### config.mk
export PLATFORM = asap7
export DESIGN_NAME = arb_grant_server_flat
export DESIGN_NICKNAME = d
export VERILOG_FILES = /design/src/rtl/arb_grant_server_if.sv /design/src/rtl/arb_grant_server.sv /design/src/flat_wrapper.sv
export SDC_FILE = /design/constraint.sdc
export NUM_CORES = 1
export LEC_CHECK = 0
export BUFFER_PORTS_ARGS = -buffer_cell BUFx4_ASAP7_75t_R
export CELL_PAD_IN_SITES_DETAIL_PLACEMENT = 1
export CELL_PAD_IN_SITES_GLOBAL_PLACEMENT = 1
export CORE_UTILIZATION = 43
export CORNER = BC
export DETAILED_ROUTE_END_ITERATION = 10
export PLACE_DENSITY = 0.88
export SETUP_SLACK_MARGIN = 40.0
export SLEW_MARGIN = 20
export SYNTH_ARGS = -nofsm -noshare
export SYNTH_HDL_FRONTEND = slang
export SYNTH_SLANG_ARGS = --single-unit
### constraint.sdc
# times in ps, capacitances in fF
create_clock -name clk -period 515 [get_ports clk]
set_clock_uncertainty 10 [all_clocks]
set_input_delay 51.5 -clock clk [delete_from_list [all_inputs] [get_ports clk]]
set_output_delay 51.5 -clock clk [all_outputs]
set_load 1 [all_outputs]
### src/rtl/arb_grant_server_if.sv
// Handshake/bus bundle between the arbiter side, the grant server and the downstream bus.
interface arb_grant_server_if #(
    parameter int NREQ = 4,
    parameter int DW   = 8,
    parameter int LENW = 4,
    parameter int OW   = 2
);
    logic [NREQ-1:0]      req;
    logic [NREQ-1:0]      gnt;
    logic [NREQ*DW-1:0]   data_in;
    logic [NREQ*LENW-1:0] len_in;
    logic                 bus_ready;
    logic                 bus_valid;
    logic [DW-1:0]        bus_data;
    logic [OW-1:0]        bus_owner;
    logic                 busy;
    logic [NREQ-1:0]      done;
    logic                 err;

    modport master (
        output req, gnt, data_in, len_in, bus_ready,
        input  bus_valid, bus_data, bus_owner, busy, done, err
    );
    modport slave (
        input  req, gnt, data_in, len_in, bus_ready,
        output bus_valid, bus_data, bus_owner, busy, done, err
    );
endinterface

### src/rtl/arb_grant_server.sv
// Grant server: captures the granted client's command, streams its burst, pulses done.
// Optional macro GNT_ABORT_EN: dropping req[owner] mid-burst aborts it with an err pulse.
module arb_grant_server #(
    parameter int NREQ = 4,
    parameter int DW   = 8,
    parameter int LENW = 4,
    parameter int OW   = 2
) (
    input logic               clk,
    input logic               rst,
    arb_grant_server_if.slave sif
);
    localparam logic [1:0] IDLE = 2'd0;
    localparam logic [1:0] XFER = 2'd1;
    localparam logic [1:0] DONE = 2'd2;
    localparam logic [NREQ-1:0] ONE = NREQ'(1);

    logic [1:0]      state;
    logic [LENW-1:0] len;
    logic [LENW-1:0] beat;
    logic [OW-1:0]   gnt_idx;
    logic [DW-1:0]   cap_data;
    logic [LENW-1:0] cap_len;
    logic            gnt_ok;
    logic            hs;

    always_comb begin
        gnt_idx  = '0;
        cap_data = '0;
        cap_len  = '0;
        for (int i = 0; i < NREQ; i++) begin
            if (sif.gnt[i]) begin
                gnt_idx  = OW'(i);
                cap_data = sif.data_in[i*DW +: DW];
                cap_len  = sif.len_in[i*LENW +: LENW];
            end
        end
        gnt_ok = $onehot(sif.gnt) && sif.req[gnt_idx];
        hs     = sif.bus_valid && sif.bus_ready;
    end

    // bus_data tracks base+beat by incrementing on each accepted beat.
    always_ff @(posedge clk or posedge rst) begin
        if (rst) begin
            state         <= IDLE;
            len           <= '0;
            beat          <= '0;
            sif.bus_valid <= 1'b0;
            sif.bus_data  <= '0;
            sif.bus_owner <= '0;
            sif.busy      <= 1'b0;
            sif.done      <= '0;
            sif.err       <= 1'b0;
        end else begin
            sif.done <= '0;
            sif.err  <= 1'b0;
            case (state)
                IDLE: begin
                    if (sif.gnt != '0) begin
                        if (gnt_ok) begin
                            sif.bus_owner <= gnt_idx;
                            sif.bus_data  <= cap_data;
                            len           <= cap_len;
                            beat          <= '0;
                            sif.busy      <= 1'b1;
                            if (cap_len != '0) begin
                                state         <= XFER;
                                sif.bus_valid <= 1'b1;
                            end else begin
                                state    <= DONE;
                                sif.done <= ONE << gnt_idx;
                            end
                        end else begin
                            sif.err <= 1'b1;
                        end
                    end
                end
                XFER: begin
`ifdef GNT_ABORT_EN
                    if (!sif.req[sif.bus_owner]) begin
                        state         <= IDLE;
                        sif.bus_valid <= 1'b0;
                        sif.busy      <= 1'b0;
                        sif.err       <= 1'b1;
                        if (hs) begin
                            beat         <= beat + 1'b1;
                            sif.bus_data <= sif.bus_data + 1'b1;
                        end
                    end else
`endif
                    if (hs) begin
                        beat <= beat + 1'b1;
                        if (beat + 1'b1 == len) begin
                            state         <= DONE;
                            sif.bus_valid <= 1'b0;
                            sif.done      <= ONE << sif.bus_owner;
                        end else begin
                            sif.bus_data <= sif.bus_data + 1'b1;
                        end
                    end
                end
                DONE: begin
                    state    <= IDLE;
                    sif.busy <= 1'b0;
                end
                default: begin
                    state         <= IDLE;
                    sif.busy      <= 1'b0;
                    sif.bus_valid <= 1'b0;
                end
            endcase
        end
    end
endmodule

### src/flat_wrapper.sv
// flat-port wrapper written by rule: the top's interface ports become plain ports
module arb_grant_server_flat 
#(
    parameter int NREQ = 4,
    parameter int DW   = 8,
    parameter int LENW = 4,
    parameter int OW   = 2
)
  (clk, rst, sif_req, sif_gnt, sif_data_in, sif_len_in, sif_bus_ready, sif_bus_valid, sif_bus_data, sif_bus_owner, sif_busy, sif_done, sif_err);
  arb_grant_server_if #(.NREQ(NREQ), .DW(DW), .LENW(LENW), .OW(OW)) sif_i ();
  input logic clk;
  input logic rst;
  input wire logic [$bits(sif_i.req)-1:0] sif_req;
  input wire logic [$bits(sif_i.gnt)-1:0] sif_gnt;
  input wire logic [$bits(sif_i.data_in)-1:0] sif_data_in;
  input wire logic [$bits(sif_i.len_in)-1:0] sif_len_in;
  input wire logic [$bits(sif_i.bus_ready)-1:0] sif_bus_ready;
  output wire logic [$bits(sif_i.bus_valid)-1:0] sif_bus_valid;
  output wire logic [$bits(sif_i.bus_data)-1:0] sif_bus_data;
  output wire logic [$bits(sif_i.bus_owner)-1:0] sif_bus_owner;
  output wire logic [$bits(sif_i.busy)-1:0] sif_busy;
  output wire logic [$bits(sif_i.done)-1:0] sif_done;
  output wire logic [$bits(sif_i.err)-1:0] sif_err;
  assign sif_i.req = sif_req;
  assign sif_i.gnt = sif_gnt;
  assign sif_i.data_in = sif_data_in;
  assign sif_i.len_in = sif_len_in;
  assign sif_i.bus_ready = sif_bus_ready;
  assign sif_bus_valid = sif_i.bus_valid;
  assign sif_bus_data = sif_i.bus_data;
  assign sif_bus_owner = sif_i.bus_owner;
  assign sif_busy = sif_i.busy;
  assign sif_done = sif_i.done;
  assign sif_err = sif_i.err;
  arb_grant_server #(.NREQ(NREQ), .DW(DW), .LENW(LENW), .OW(OW)) u_core (.clk(clk), .rst(rst), .sif(sif_i));
endmodule
## Word-level counts from Yosys, hierarchy flattened

Cells that the tools add are included.
W data, S select, Z words.

- Equal/unequal tests: 10
- $add $sub $neg: 5
- Bitwise logic cells: 2
- $mul: 0
- Shifts and indexed selects: 2
- Div/mod/pow operators: 0
- Reductions and logical operators: 12
- Order comparisons: 1
- Muxes and demuxes: 46

Operators by type and width:

| kind | number |
|---|---|
| $mux W8 | 8 |
| $mux W4 | 12 |
| $pmux W4 S2 | 2 |
| $pmux W8 S2 | 1 |
| $mux W2 | 7 |
| $mux W1 | 12 |
| $ne A2 B1 Y1 const B | 5 |
| $add A8 B1 Y8 const B | 1 |
| $reduce_and A4 Y1 | 2 |
| $reduce_bool A4 Y1 | 2 |
| $shl A1 B2 Y4 const A | 2 |
| $reduce_and A3 Y1 | 2 |
| $reduce_and A6 Y1 | 1 |
| $reduce_and A5 Y1 | 1 |
| $add A1 B1 Y2 | 2 |
| $add A4 B1 Y4 const B | 1 |
| $eq A4 B4 Y1 | 1 |
| $pmux W2 S2 | 1 |
| $add A3 B3 Y3 | 1 |
| $eq A3 B1 Y1 const B | 1 |
| $lt A2 B3 Y1 const B | 1 |
| $pmux W1 S3 | 1 |
| $bmux W1 S2 | 1 |
| $eq A2 B1 Y1 const B | 1 |
| 7 further kinds | 9 |

- Memories kept: 0
- Bits in latches: 0
- ROM bits: 0
- Word-level logic and storage cells: 87
- Register bits: 27
- Memory bits (writable): 0
- Output and inout port bits: 17
- Bits of input ports: 59

## Depth between registers and ports, before layout

Gate-level depths: netlist of the first run.

- Depth in word-level cells: 9
- Depth in mapped cells: 9
- Depth with buffers taken out: 6

## Worst setup path before layout of the first run

Ideal clock, no wire load.

- Path kind: register to register
- From: register u_core.beat[2]
- To: register u_core.sif.bus_data[1] (netlist name)
- Data required time: 490.3 ps
- Period minus slack after synthesis: 245.6 ps
- Library setup time: 14.7 ps
- Cell stages (with the launch flop): 9
- Buffers on the path: 2
- Data arrival time: 221.0 ps
- Setup slack: 269.4 ps
- Cells stage by stage: DFFASRHQNx1 -> OR3x4 -> OR2x6 -> AO32x1 -> OA33x2 -> BUFx6f -> BUFx12f -> OAI21x1 -> OA21x2

- Cells in the longest elaborated chain, start to end: 4

RTL lines:

| what | RTL line | text |
|---|---|---|
| start, declared | arb_grant_server.sv:20 | `logic [LENW-1:0] beat;` |
| start signal, assigned | arb_grant_server.sv:92 | `beat <= beat + 1'b1;` |
| $add A4 B1 Y4 | arb_grant_server.sv:93 | `if (beat + 1'b1 == len) begin` |
| $eq A4 B4 Y1 | arb_grant_server.sv:93 |  |
| $ne A2 B2 Y1 (no source line) | -- |  |
| $reduce_and A5 Y1 (no source line) | -- |  |

No other way between the ends.
A chain may end at the register's enable or synchronous reset.

## Worst setup path in the final report of the first run

- From: register u_core.beat[2]
- To: register u_core.sif.bus_data[2] (netlist name)

- Cells in the longest elaborated chain, start to end: 4

RTL lines:

| what | RTL line |
|---|---|
| $add A4 B1 Y4 | arb_grant_server.sv:93 |
| $eq A4 B4 Y1 | arb_grant_server.sv:93 |
| $ne A2 B2 Y1 (no source line) | -- |
| $reduce_and A5 Y1 (no source line) | -- |

No other way between the ends.

==> run summary, run 1 <==
Sw frac: 38.24%
Relative slew margins: 48.18%
Post-synth top area cell: DFFASRHQNx1
# port buffers: 75
Clk Latency, worst-skew pair: 38 ps
Comb pwr share: 56.3%
CP Data Required Time: 531 ps
PwrDens: 11,640 mW/mm^2
# diodes: 0
Nets: 376
Crit path capture: u_core.sif.bus_data[2]
# clock sinks: 27
Critical path class: reg2reg
Synth Instances: 221
Via-to-Cell Ratio: 6.559
Reg2reg end: u_core.sif.bus_data[2]
Hold Crit Class: in2reg
Antenna viol nets, final: 0
Async SR Flop Fraction: 100.0%
GR Overflow Total: 0
Wire per inst: 1.918 um
Max H-tree Level: 1
Synth-to-layout area growth: 33.22%
CTS tree: built
Final setup viols: 0
Critical-path cell list: OR3x4, OR2x6, AO32x1, OA33x2, OAI21x1, AO22x2
GRT Total Usage: 8.381%
CP max FO: 16
Ys flop type: DFFASRHQNx1
Core area: 66.48 um^2
Max-cap check violation count: 0
DRT Wirelength: 721 um
Worst R2R Path Depth: 6
Postcts setup bufs: 0
Starting Density: 44.30%
Crit share post-route: 51.55%
R2r startpoint: u_core.beat[2]
Final Hold Vio Count: 0
Most frequent cell after synthesis: INVx1
Post-synth top cells: INVx1, DFFASRHQNx1, AO21x1
Register area share after synthesis: 34.75%
Syn Area/Cell: 0.1333 um^2
Die width: 10.28 um
Setup ws final: 249.5 ps
CTS clk-pin slew, worst paths: 33 ps
CP Depth: 6
Clk pwr share: 10.0%
Placed Area: 38.78 um^2
DIE AREA: 105.6 um^2
Leakage power: 21.15 nW
Syn. warnings: 1
First-pass GRT wire length: 1.167 mm
Largest net degree at the start of global routing: 28
Flop pwr share: 33.7%
CP endpoint kind: flip-flop
Synthesized area: 29.45 um^2
Final std cell area, no fill: 39.23 um^2
Setup TNS: 0 ps
FILL cells: 524
Hold WS: 33.15 ps
Synth cell types: 43
Post-CTS sizing: 0
Vias in the first global route: 2,442
Slowest-stage cell, CP: DFFASRHQNx1
Dpl ws: 248.3 ps
Slowest Stage Delay on Critical Path: 61 ps
First drt pass iteration count: 5
Setup crit start: u_core.beat[2]
Internal power: 0.2821 mW
Status: finished, final reports clean
Fin. max-slew vios: 0
RSZ-0062 raised after global routing: no
WP data arrival: 281 ps
Hold buffers post-CTS: 0
Max clock buf depth: 2
Worst setup SP type: flip-flop
Min Tclk post-route: 265.5 ps
Final Wtd Congestion: 0.5470
Residual DRC: 0
Most area-consuming cells after synthesis: DFFASRHQNx1, AO21x1, AND2x2, AO221x1, INVx1
Yosys top cell area share: 34.75%
Ratio of cells with drive above 1 in the final layout: 42.09%
Worst path buffer plus inverter count: 0
NetSw: 0.1747 mW
Worst slew pin tran: 165.8 ps
Drt first-iter violations: 68
Total number of vias: 2,466
HPWL Detailed: 604 um
Die Y: 10.28 um
CP delay by family, top: compound AO/OA/AOI/OAI gates
FP Rows: 30
Max IR drop VDD: 0.002141 V
Achievable frequency: 3767 MHz
Clk root buf: BUFx2
Number of synthesized register bits: 27
IO Pins: 76
Flop2flop setup slack: 250 ps
CTS Buf Count: 3
## tightest hold or removal path, delay by kind of cell
family | cells | cell delay, ps
AOI/OAI and AO/OA | 3 | 29
buffers and inverters | 1 | 16
## worst min path at each step
stage               slack [ps]                      end                    start  cells after the start
finish                      33   u_core.sif.bus_data[4]           sif_data_in[4]                      4
global route                32   u_core.sif.bus_data[4]           sif_data_in[4]                      4
CTS                         32   u_core.sif.bus_data[4]           sif_data_in[4]                      4
detailed placement          35  u_core.sif.bus_owner[1]  u_core.sif.bus_owner[1]                      1
global placement            35  u_core.sif.bus_owner[1]  u_core.sif.bus_owner[1]                      1
floorplan                   32  u_core.sif.bus_owner[1]  u_core.sif.bus_owner[1]                      1
## layout make-up
class	count	area, um^2	share of cell area, %
tap	60	1.750	4.459
multi-input combinational	151	16.56	42.21
inverter	32	1.400	3.567
clock buffer	4	0.4520	1.152
sequential	27	10.24	26.09
tie	27	1.181	3.010
timing repair buffer	75	7.655	19.51
## power groups by stage
stage	clock network, mW	logic (mW)	registers [mW]
4_1_cts	0.0458	0.258	0.154
3_3_place_gp	0	0.254	0.156
5_1_grt	0.0482	0.268	0.156
3_5_place_dp	0	0.257	0.157
2_1_floorplan	0	0.207	0.150
6_report	0.0455	0.257	0.154
## sequential cells by signal, summed over array words and instances, names as in the netlist
register              count
u_core.beat               4
u_core.len                4
u_core.sif.bus_data       8
u_core.sif.bus_owner      2
u_core.sif.bus_valid      1
u_core.sif.busy           1
u_core.sif.done           4
u_core.sif.err            1
u_core.state              2
## through the flow
stage               total power, mW  utilization (%)  std cells
finish                       0.4568            59.01        376
floorplan                    0.3574                -        247
global route                 0.4728            59.01        376
global placement             0.4095            58.33        372
CTS                          0.4581            59.01        376
detailed placement           0.4140            58.33        372
## layout by cell type, fill, tap and decap left out, types with 8 or more instances in the layout
| cell type | Yosys | layout |
|---|---|---|
| TIEHIx1 | 1 | 27 |
| OA21x2 | 11 | 11 |
| AO221x1 | 11 | 11 |
| DFFASRHQNx1 | 27 | 27 |
| INVx1 | 32 | 32 |
| NOR2x1 | 8 | 8 |
| AND3x1 | 10 | 10 |
| AO21x1 | 21 | 21 |
| BUFx4 | 1 | 75 |
| AND2x2 | 20 | 20 |
## kinds of logic after synthesis
kind of cell	after synthesis	synth area share, %
compound gates	79	31.73
xor+xnor	4	2.178
buf+inv	42	8.861
flops	27	34.75
other cells	1	0.1485
simple gates	68	22.33
## metal layers
metal / wire [um] / global-route usage, % / vias to the layer above
M1: - / - / 957
M2: 255 / 17.31 / 1321
M3: 344 / 16.60 / 153
M4: 92 / 4.379 / 35
M5: 28 / 2.687 / 0
M6: 0 / 0 / 0
M7: 0 / 0 / -
Note: power is estimated with default switching activity, not from simulation.
==> inputs of run 2 (changes only) <==
Settings changed: CORE_UTILIZATION 43 to 40, PLACE_DENSITY 0.88 to 0.83.
Clock period 515 ps to 255 ps, I/O delays scaled along.
==> run 2 against run 1 <==
Wire length up 4.6%. Hold slack got worse by 26 ps. Flip-flop and latch count did not move. Non-clock buffer count up 13. Largest power group unchanged. Global-route usage grew 0.12 points. Sequential power rose by 99%.
==> run summary, run 2 (synthesis results as in run 1) <==
Status: finished, final reports clean
FP Rows: 31 (+3.3%)
Starting Density: 41.24% (-3.1 points)
Synth-to-layout area growth: 37.62%
Worst slew pin tran: 172.3 ps (+6.500 ps)
# diodes: 0 (unchanged)
Max FFs per register: 8 (unchanged)
Vias in the first global route: 2,492 (+2.0%)
Die Y: 10.58 um (+3.0%)
Clk Latency, worst-skew pair: 40 ps (+2 ps)
WP data arrival: 263 ps (-19 ps)
Max clock buf depth: 2 (unchanged)
Worst R2R Path Depth: 7 (+1)
Drt first-iter violations: 44 (-35%)
Max H-tree Level: 1 (unchanged)
Hold buffers post-CTS: 0 (unchanged)
CTS tree: built
Final setup viols: 0 (unchanged)
Achievable frequency: 4054 MHz (+7.6%)
Crit share post-route: 96.73% (+45 points)
Fin. max-slew vios: 0 (unchanged)
Critical path class: reg2reg
# port buffers: 75 (unchanged)
PwrDens: 23,610 mW/mm^2 (+100%)
Critical-path cell list: XOR2x2, OR5x1, AO32x1, OA33x2, BUFx6f, OAI21x1, AO32x1
Antenna viol nets, final: 0 (unchanged)
CP max FO: 8 (-8)
Most common cell after layout, fill and taps aside: BUFx4
Non-filler cells, final: 391 (+4.0%)
Clk root buf: BUFx2
Worst path buffer plus inverter count: 1 (+1)
CTS clk-pin slew, worst paths: 38 ps (+4 ps)
M4 Track Usage GR: 4.673% (+0.29 points)
DIE AREA: 111.9 um^2 (+6.0%)
Ratio of cells with drive above 1 in the final layout: 44.68% (+2.6 points)
CP delay by family, top: compound AO/OA/AOI/OAI gates
CTS Buf Count: 3 (unchanged)
DRT Wirelength: 754 um (+4.6%)
Final Wtd Congestion: 0.5697 (+4.1%)
RSZ-0062 raised after global routing: yes
GR Layer Usage M2: 17.01% (-0.30 points)
Leakage power: 22.48 nW (+6.3%)
GRT Total Usage: 8.503% (+0.12 points)
Final Hold Vio Count: 0 (unchanged)
CP Data Required Time: 271 ps (-260 ps)
Total number of vias: 2,563 (+3.9%)
M3 global-route usage: 17.30% (+0.69 points)
Slowest-stage cell, CP: DFFASRHQNx1
Crit-path most repeated cell: AO32x1
GRT Max-Usage Layer: M3
HPWL Detailed: 623 um (+3.1%)
Residual DRC: 0 (unchanged)
Die width: 10.58 um (+3.0%)
Inst Count DP: 381 (+2.4%)
Min Tclk post-route: 246.7 ps (-18.84 ps)
Relative slew margins: 46.15% (-2.0 points)
First-pass GRT wire length: 1.203 mm (+3.1%)
Cells on Worst Hold Path: 2 (-2)
Max-cap check violation count: 0 (unchanged)
# clock sinks: 27 (unchanged)
CP Depth: 7 (+1)
FILL cells: 556 (+6.1%)
Top reg by flops: u_core.sif.bus_data
GR Overflow Total: 0 (unchanged)
Core area: 71.41 um^2 (+7.4%)
Hold Crit Class: in2reg
Via-to-Cell Ratio: 6.555 (about the same)
First drt pass iteration count: 3 (-2)
Max IR drop VDD: 0.004405 V (+110%)
Most frequent cells in the layout: BUFx4, INVx1, DFFASRHQNx1, TIEHIx1, AO21x1
Nets: 389 (+3.5%)
CP endpoint kind: flip-flop
Setup TNS: 0 ps (unchanged)
Wire per inst: 1.928 um (+0.57%)
Worst setup SP type: flip-flop
Largest net degree at the start of global routing: 28 (unchanged)
Pwr Total: 0.9568 mW (+110%)
Slowest Stage Delay on Critical Path: 58 ps (-3 ps)
IO Pins: 76 (unchanged)
==> run 2: cell count changes in the layout (fill, tap and decap cells not counted), sizes merged <==
cell,delta
INV,+1
BUF,+12
==> run 2: through the flow <==
stage / setup slack (ps) / utilization [%] / instance area, um^2 / hold WS (ps)
after floorplan: 11.31 / - / 30.59 / 29.88
after global placement: 10.40 / 55.25 / 39.45 / 33.64
after detailed placement: 5.847 / 55.25 / 39.45 / 34.74
after CTS: 11.79 / 56.53 / 40.37 / 6.437
after global routing: 4.669 / 56.76 / 40.53 / 5.936
final: 8.342 / 56.76 / 40.53 / 6.966
==> run 2: layout make-up <==
class                           count  area [um^2]  share of cell area, %
Tap cell                           62        1.808                  4.460
Inverter                           32        1.400                  3.453
Clock inverter                      1       0.1021                 0.2518
Multi-Input combinational cell    151        16.62                  41.01
Sequential cell                    27        10.24                  25.25
Timing Repair Buffer               88        8.967                  22.12
Clock buffer                        3       0.2187                 0.5396
Tie cell                           27        1.181                  2.914
==> run 2: worst reg2reg max path: stages (launching register included) <==
cell         delay (ps)
DFFASRHQNx1          58
XOR2x2               27
OR5x1                33
AO32x1               27
OA33x2               31
BUFx6f               18
OAI21x1              10
AO32x1               19
==> run 2: final timing paths <==
path                                         startpoint                      end  slack [ps]
worst max-delay path                      u_core.len[2]   u_core.sif.bus_data[7]           8
worst min-delay path                         sif_gnt[3]       u_core.sif.done[3]           7
worst max register to register            u_core.len[2]   u_core.sif.bus_data[7]           8
worst min register to register  u_core.sif.bus_owner[1]  u_core.sif.bus_owner[1]          34
max in group asynchronous                           rst   u_core.sif.bus_data[7]         186
min in group asynchronous                           rst   u_core.sif.bus_data[5]          14
==> run 2: metal layers <==
layer / vias up / share of wire [%] / routed length [um]
M1: 983 / - / -
M6: 0 / 0 / 0
M2: 1364 / 35 / 263
M3: 173 / 47 / 356
M4: 41 / 14 / 105
M5: 2 / 3.8 / 29
M7: - / 0 / 0
==> run 2: power breakdown <==
part	total [mW]	internal, mW	switching [mW]
combinational	0.577	0.325	0.251
sequential	0.306	0.239	0.0667
clock	0.0743	0.0201	0.0542
==> run 2: what timing repair did <==
item,4_1_cts,5_1_grt
gates resized for setup,1,3
pin swaps,10,2
setup endpoints to repair,15,14
setup buffers,4,1
cloned,1,0
==> inputs of run 3 (changes only) <==
Settings changed: CORE_UTILIZATION 40 to 36, PLACE_DENSITY 0.83 to 0.79.
Clock period 255 ps to 210 ps, I/O delays scaled along.
==> run 3 against run 2 <==
The run now ends with negative setup slack unresolved. Sequential share of layout area fell by 2.2 points. Combinational power rose by 47%. Total power rose by 35%. Non-clock buffer count rose by 36. Critical path type unchanged. Register-to-register slack got worse by 36 ps. Largest cell class unchanged. Cell area rose by 9.6%.
==> run summary, run 3 (synthesis results as in run 1) <==
Max IR drop VDD: 0.007830 V (+78%)
# clock sinks: 27 (unchanged)
Worst slew pin tran: 73.33 ps (-99.01 ps)
Wire per inst: 1.842 um (-4.5%)
Most frequent cells in the layout: BUFx4, BUFx3, INVx1
GRT Total Usage: 8.131% (-0.37 points)
Achievable frequency: 4208 MHz (+3.8%)
NetSw: 0.4836 mW (+30%)
CP max FO: 6 (-2)
CTS clk-pin slew, worst paths: 38 ps (about the same)
Most common cell after layout, fill and taps aside: BUFx4
Die Y: 11.04 um (+4.4%)
Crit share post-route: 113.2% (+16 points)
M3 routed WL: 387 um (+8.7%)
Clk root buf: BUFx2
Vias in the first global route: 2,740 (+10%)
First-pass GRT wire length: 1.287 mm (+7.0%)
Setup crit start: u_core.beat[2]
Clk pwr share: 6.8% (-1.0 points)
Min Tclk post-route: 237.6 ps (-9.033 ps)
Failing checks: negative setup slack
Synth-to-layout area growth: 50.84%
Residual DRC: 0 (unchanged)
RSZ-0062 raised after global routing: yes
CTS tree: built
Comb pwr share: 65.7% (+5.4 points)
Status: complete, but fails checks
IO Pins: 76 (unchanged)
Highest metal used: M5
Placed Area: 42.56 um^2 (+7.9%)
Setup TNS: -225.7 ps (-225.7 ps)
Clk Latency, worst-skew pair: 40 ps (about the same)
Core area: 80.35 um^2 (+13%)
Final std cell area, no fill: 44.43 um^2 (+9.6%)
Total number of vias: 2,675 (+4.4%)
Ratio of cells with drive above 1 in the final layout: 52.05% (+7.4 points)
First drt pass iteration count: 4 (+1)
Final Wtd Congestion: 0.5501 (-3.4%)
Critical path class: reg2reg
Leakage power: 25.94 nW (+15%)
Fin. max-slew vios: 0 (unchanged)
CP Data Required Time: 226 ps (-45 ps)
GR Overflow Total: 0 (unchanged)
Nets: 425 (+9.3%)
Via-to-Cell Ratio: 6.206 (-5.3%)
Drt first-iter violations: 55 (+25%)
HPWL Detailed: 658.8 um (+5.7%)
Final setup viols: 11 (+11)
Hold Crit Class: in2async
Starting Density: 36.65% (-4.6 points)
R2r startpoint: u_core.beat[2]
# port buffers: 75 (unchanged)
Worst setup SP type: flip-flop
CTS Buf Count: 3 (unchanged)
WP data arrival: 254 ps (-9 ps)
Max clock buf depth: 2 (unchanged)
Total M4 wirelength after detailed routing: 91 um (-13%)
Top reg by flops: u_core.sif.bus_data
Max FFs per register: 8 (unchanged)
Hold WS: 2.995 ps (-3.970 ps)
Die width: 11.04 um (+4.4%)
# diodes: 0 (unchanged)
Antenna viol nets, final: 0 (unchanged)
CP endpoint kind: flip-flop
Max H-tree Level: 1 (unchanged)
Flop pwr share: 27.5% (-4.5 points)
Relative slew margins: 77.09% (+31 points)
Final Hold Vio Count: 0 (unchanged)
WL M2: 279 um (+6.1%)
PwrDens: 29,130 mW/mm^2 (+23%)
Largest net degree at the start of global routing: 28 (unchanged)
DRT Wirelength: 794 um (+5.3%)
DIE AREA: 122.0 um^2 (+9.0%)
Sw frac: 37.37% (-1.5 points)
Max-cap check violation count: 0 (unchanged)
Internal power: 0.8106 mW (+39%)
Setup ws final: -27.63 ps (-35.97 ps)
FP Rows: 33 (+6.5%)
[run 3: changes by cell type in the layout (fill, tap and decap cells not counted), sizes merged]
cell | before | now
BUF | 91 | 127
[run 3: layout make-up]
class / instances / area, um^2
Clock buffer: 3 / 0.2187
Clock inverter: 1 / 0.08748
Fill cell: 609 / 35.93
Inverter: 32 / 1.429
Multi-Input combinational cell: 151 / 17.16
Sequential cell: 27 / 10.24
Tap cell: 66 / 1.925
Tie cell: 27 / 1.181
Timing Repair Buffer: 124 / 12.19
[run 3: per-layer routing]
layer / vias to the layer above / global-route usage, %
M6: 0 / 0
M7: - / 0
M3: 165 / 16.43
M1: 1055 / -
M4: 37 / 3.679
M2: 1418 / 16.97
M5: 0 / 2.696
[run 3: path summary, 6_finish.rpt]
check                                         endpoint  depth (start not counted)  slack, ps
worst max-delay path            u_core.sif.bus_data[7]                          7        -28
worst min-delay path            u_core.sif.bus_data[5]                          4          3
worst max register to register  u_core.sif.bus_data[7]                          7        -28
worst min register to register         u_core.sif.busy                          2         39
max in group asynchronous               u_core.beat[1]                          4        164
min in group clk                u_core.sif.bus_data[4]                          4          3
[run 3: repair_timing]
| item | in CTS | in global routing |
|---|---|---|
| gates resized for setup | 9 | 1 |
| pin swaps | 17 | 4 |
| setup buffers | 7 | 4 |
| hold buffers | 2 | 0 |
| endpoints found under the setup margin | 25 | 29 |
| cloned | 1 | 0 |
| hold endpoints to repair | 28 | 0 |
[run 3: per-stage QoR]
stage | cells | setup WS, ps | power (mW) | utilization, %
floorplan | 247 | -33.54 | 0.8913 | -
global placement | 413 | -20.84 | 1.129 | 52.97
detailed placement | 413 | -22.68 | 1.142 | 52.97
CTS | 427 | -27.51 | 1.269 | 54.84
global route | 431 | -32.45 | 1.336 | 55.29
finish | 431 | -27.63 | 1.294 | 55.29
[run 3: critical path, cell delays in order (launching register included)]
cell	delay [ps]
DFFASRHQNx1	57
XNOR2x2	28
OR5x1	32
AO32x1	24
OA33x2	31
BUFx6f	18
OAI21x1	6
AO32x1	18
[run 3: power groups by stage]
stage	Sequential [mW]	Clock, mW	Combinational [mW]
6_report	0.356	0.0882	0.850
5_1_grt	0.362	0.0930	0.880
4_1_cts	0.360	0.0871	0.823
3_5_place_dp	0.367	0	0.775
3_3_place_gp	0.365	0	0.764
2_1_floorplan	0.370	0	0.521
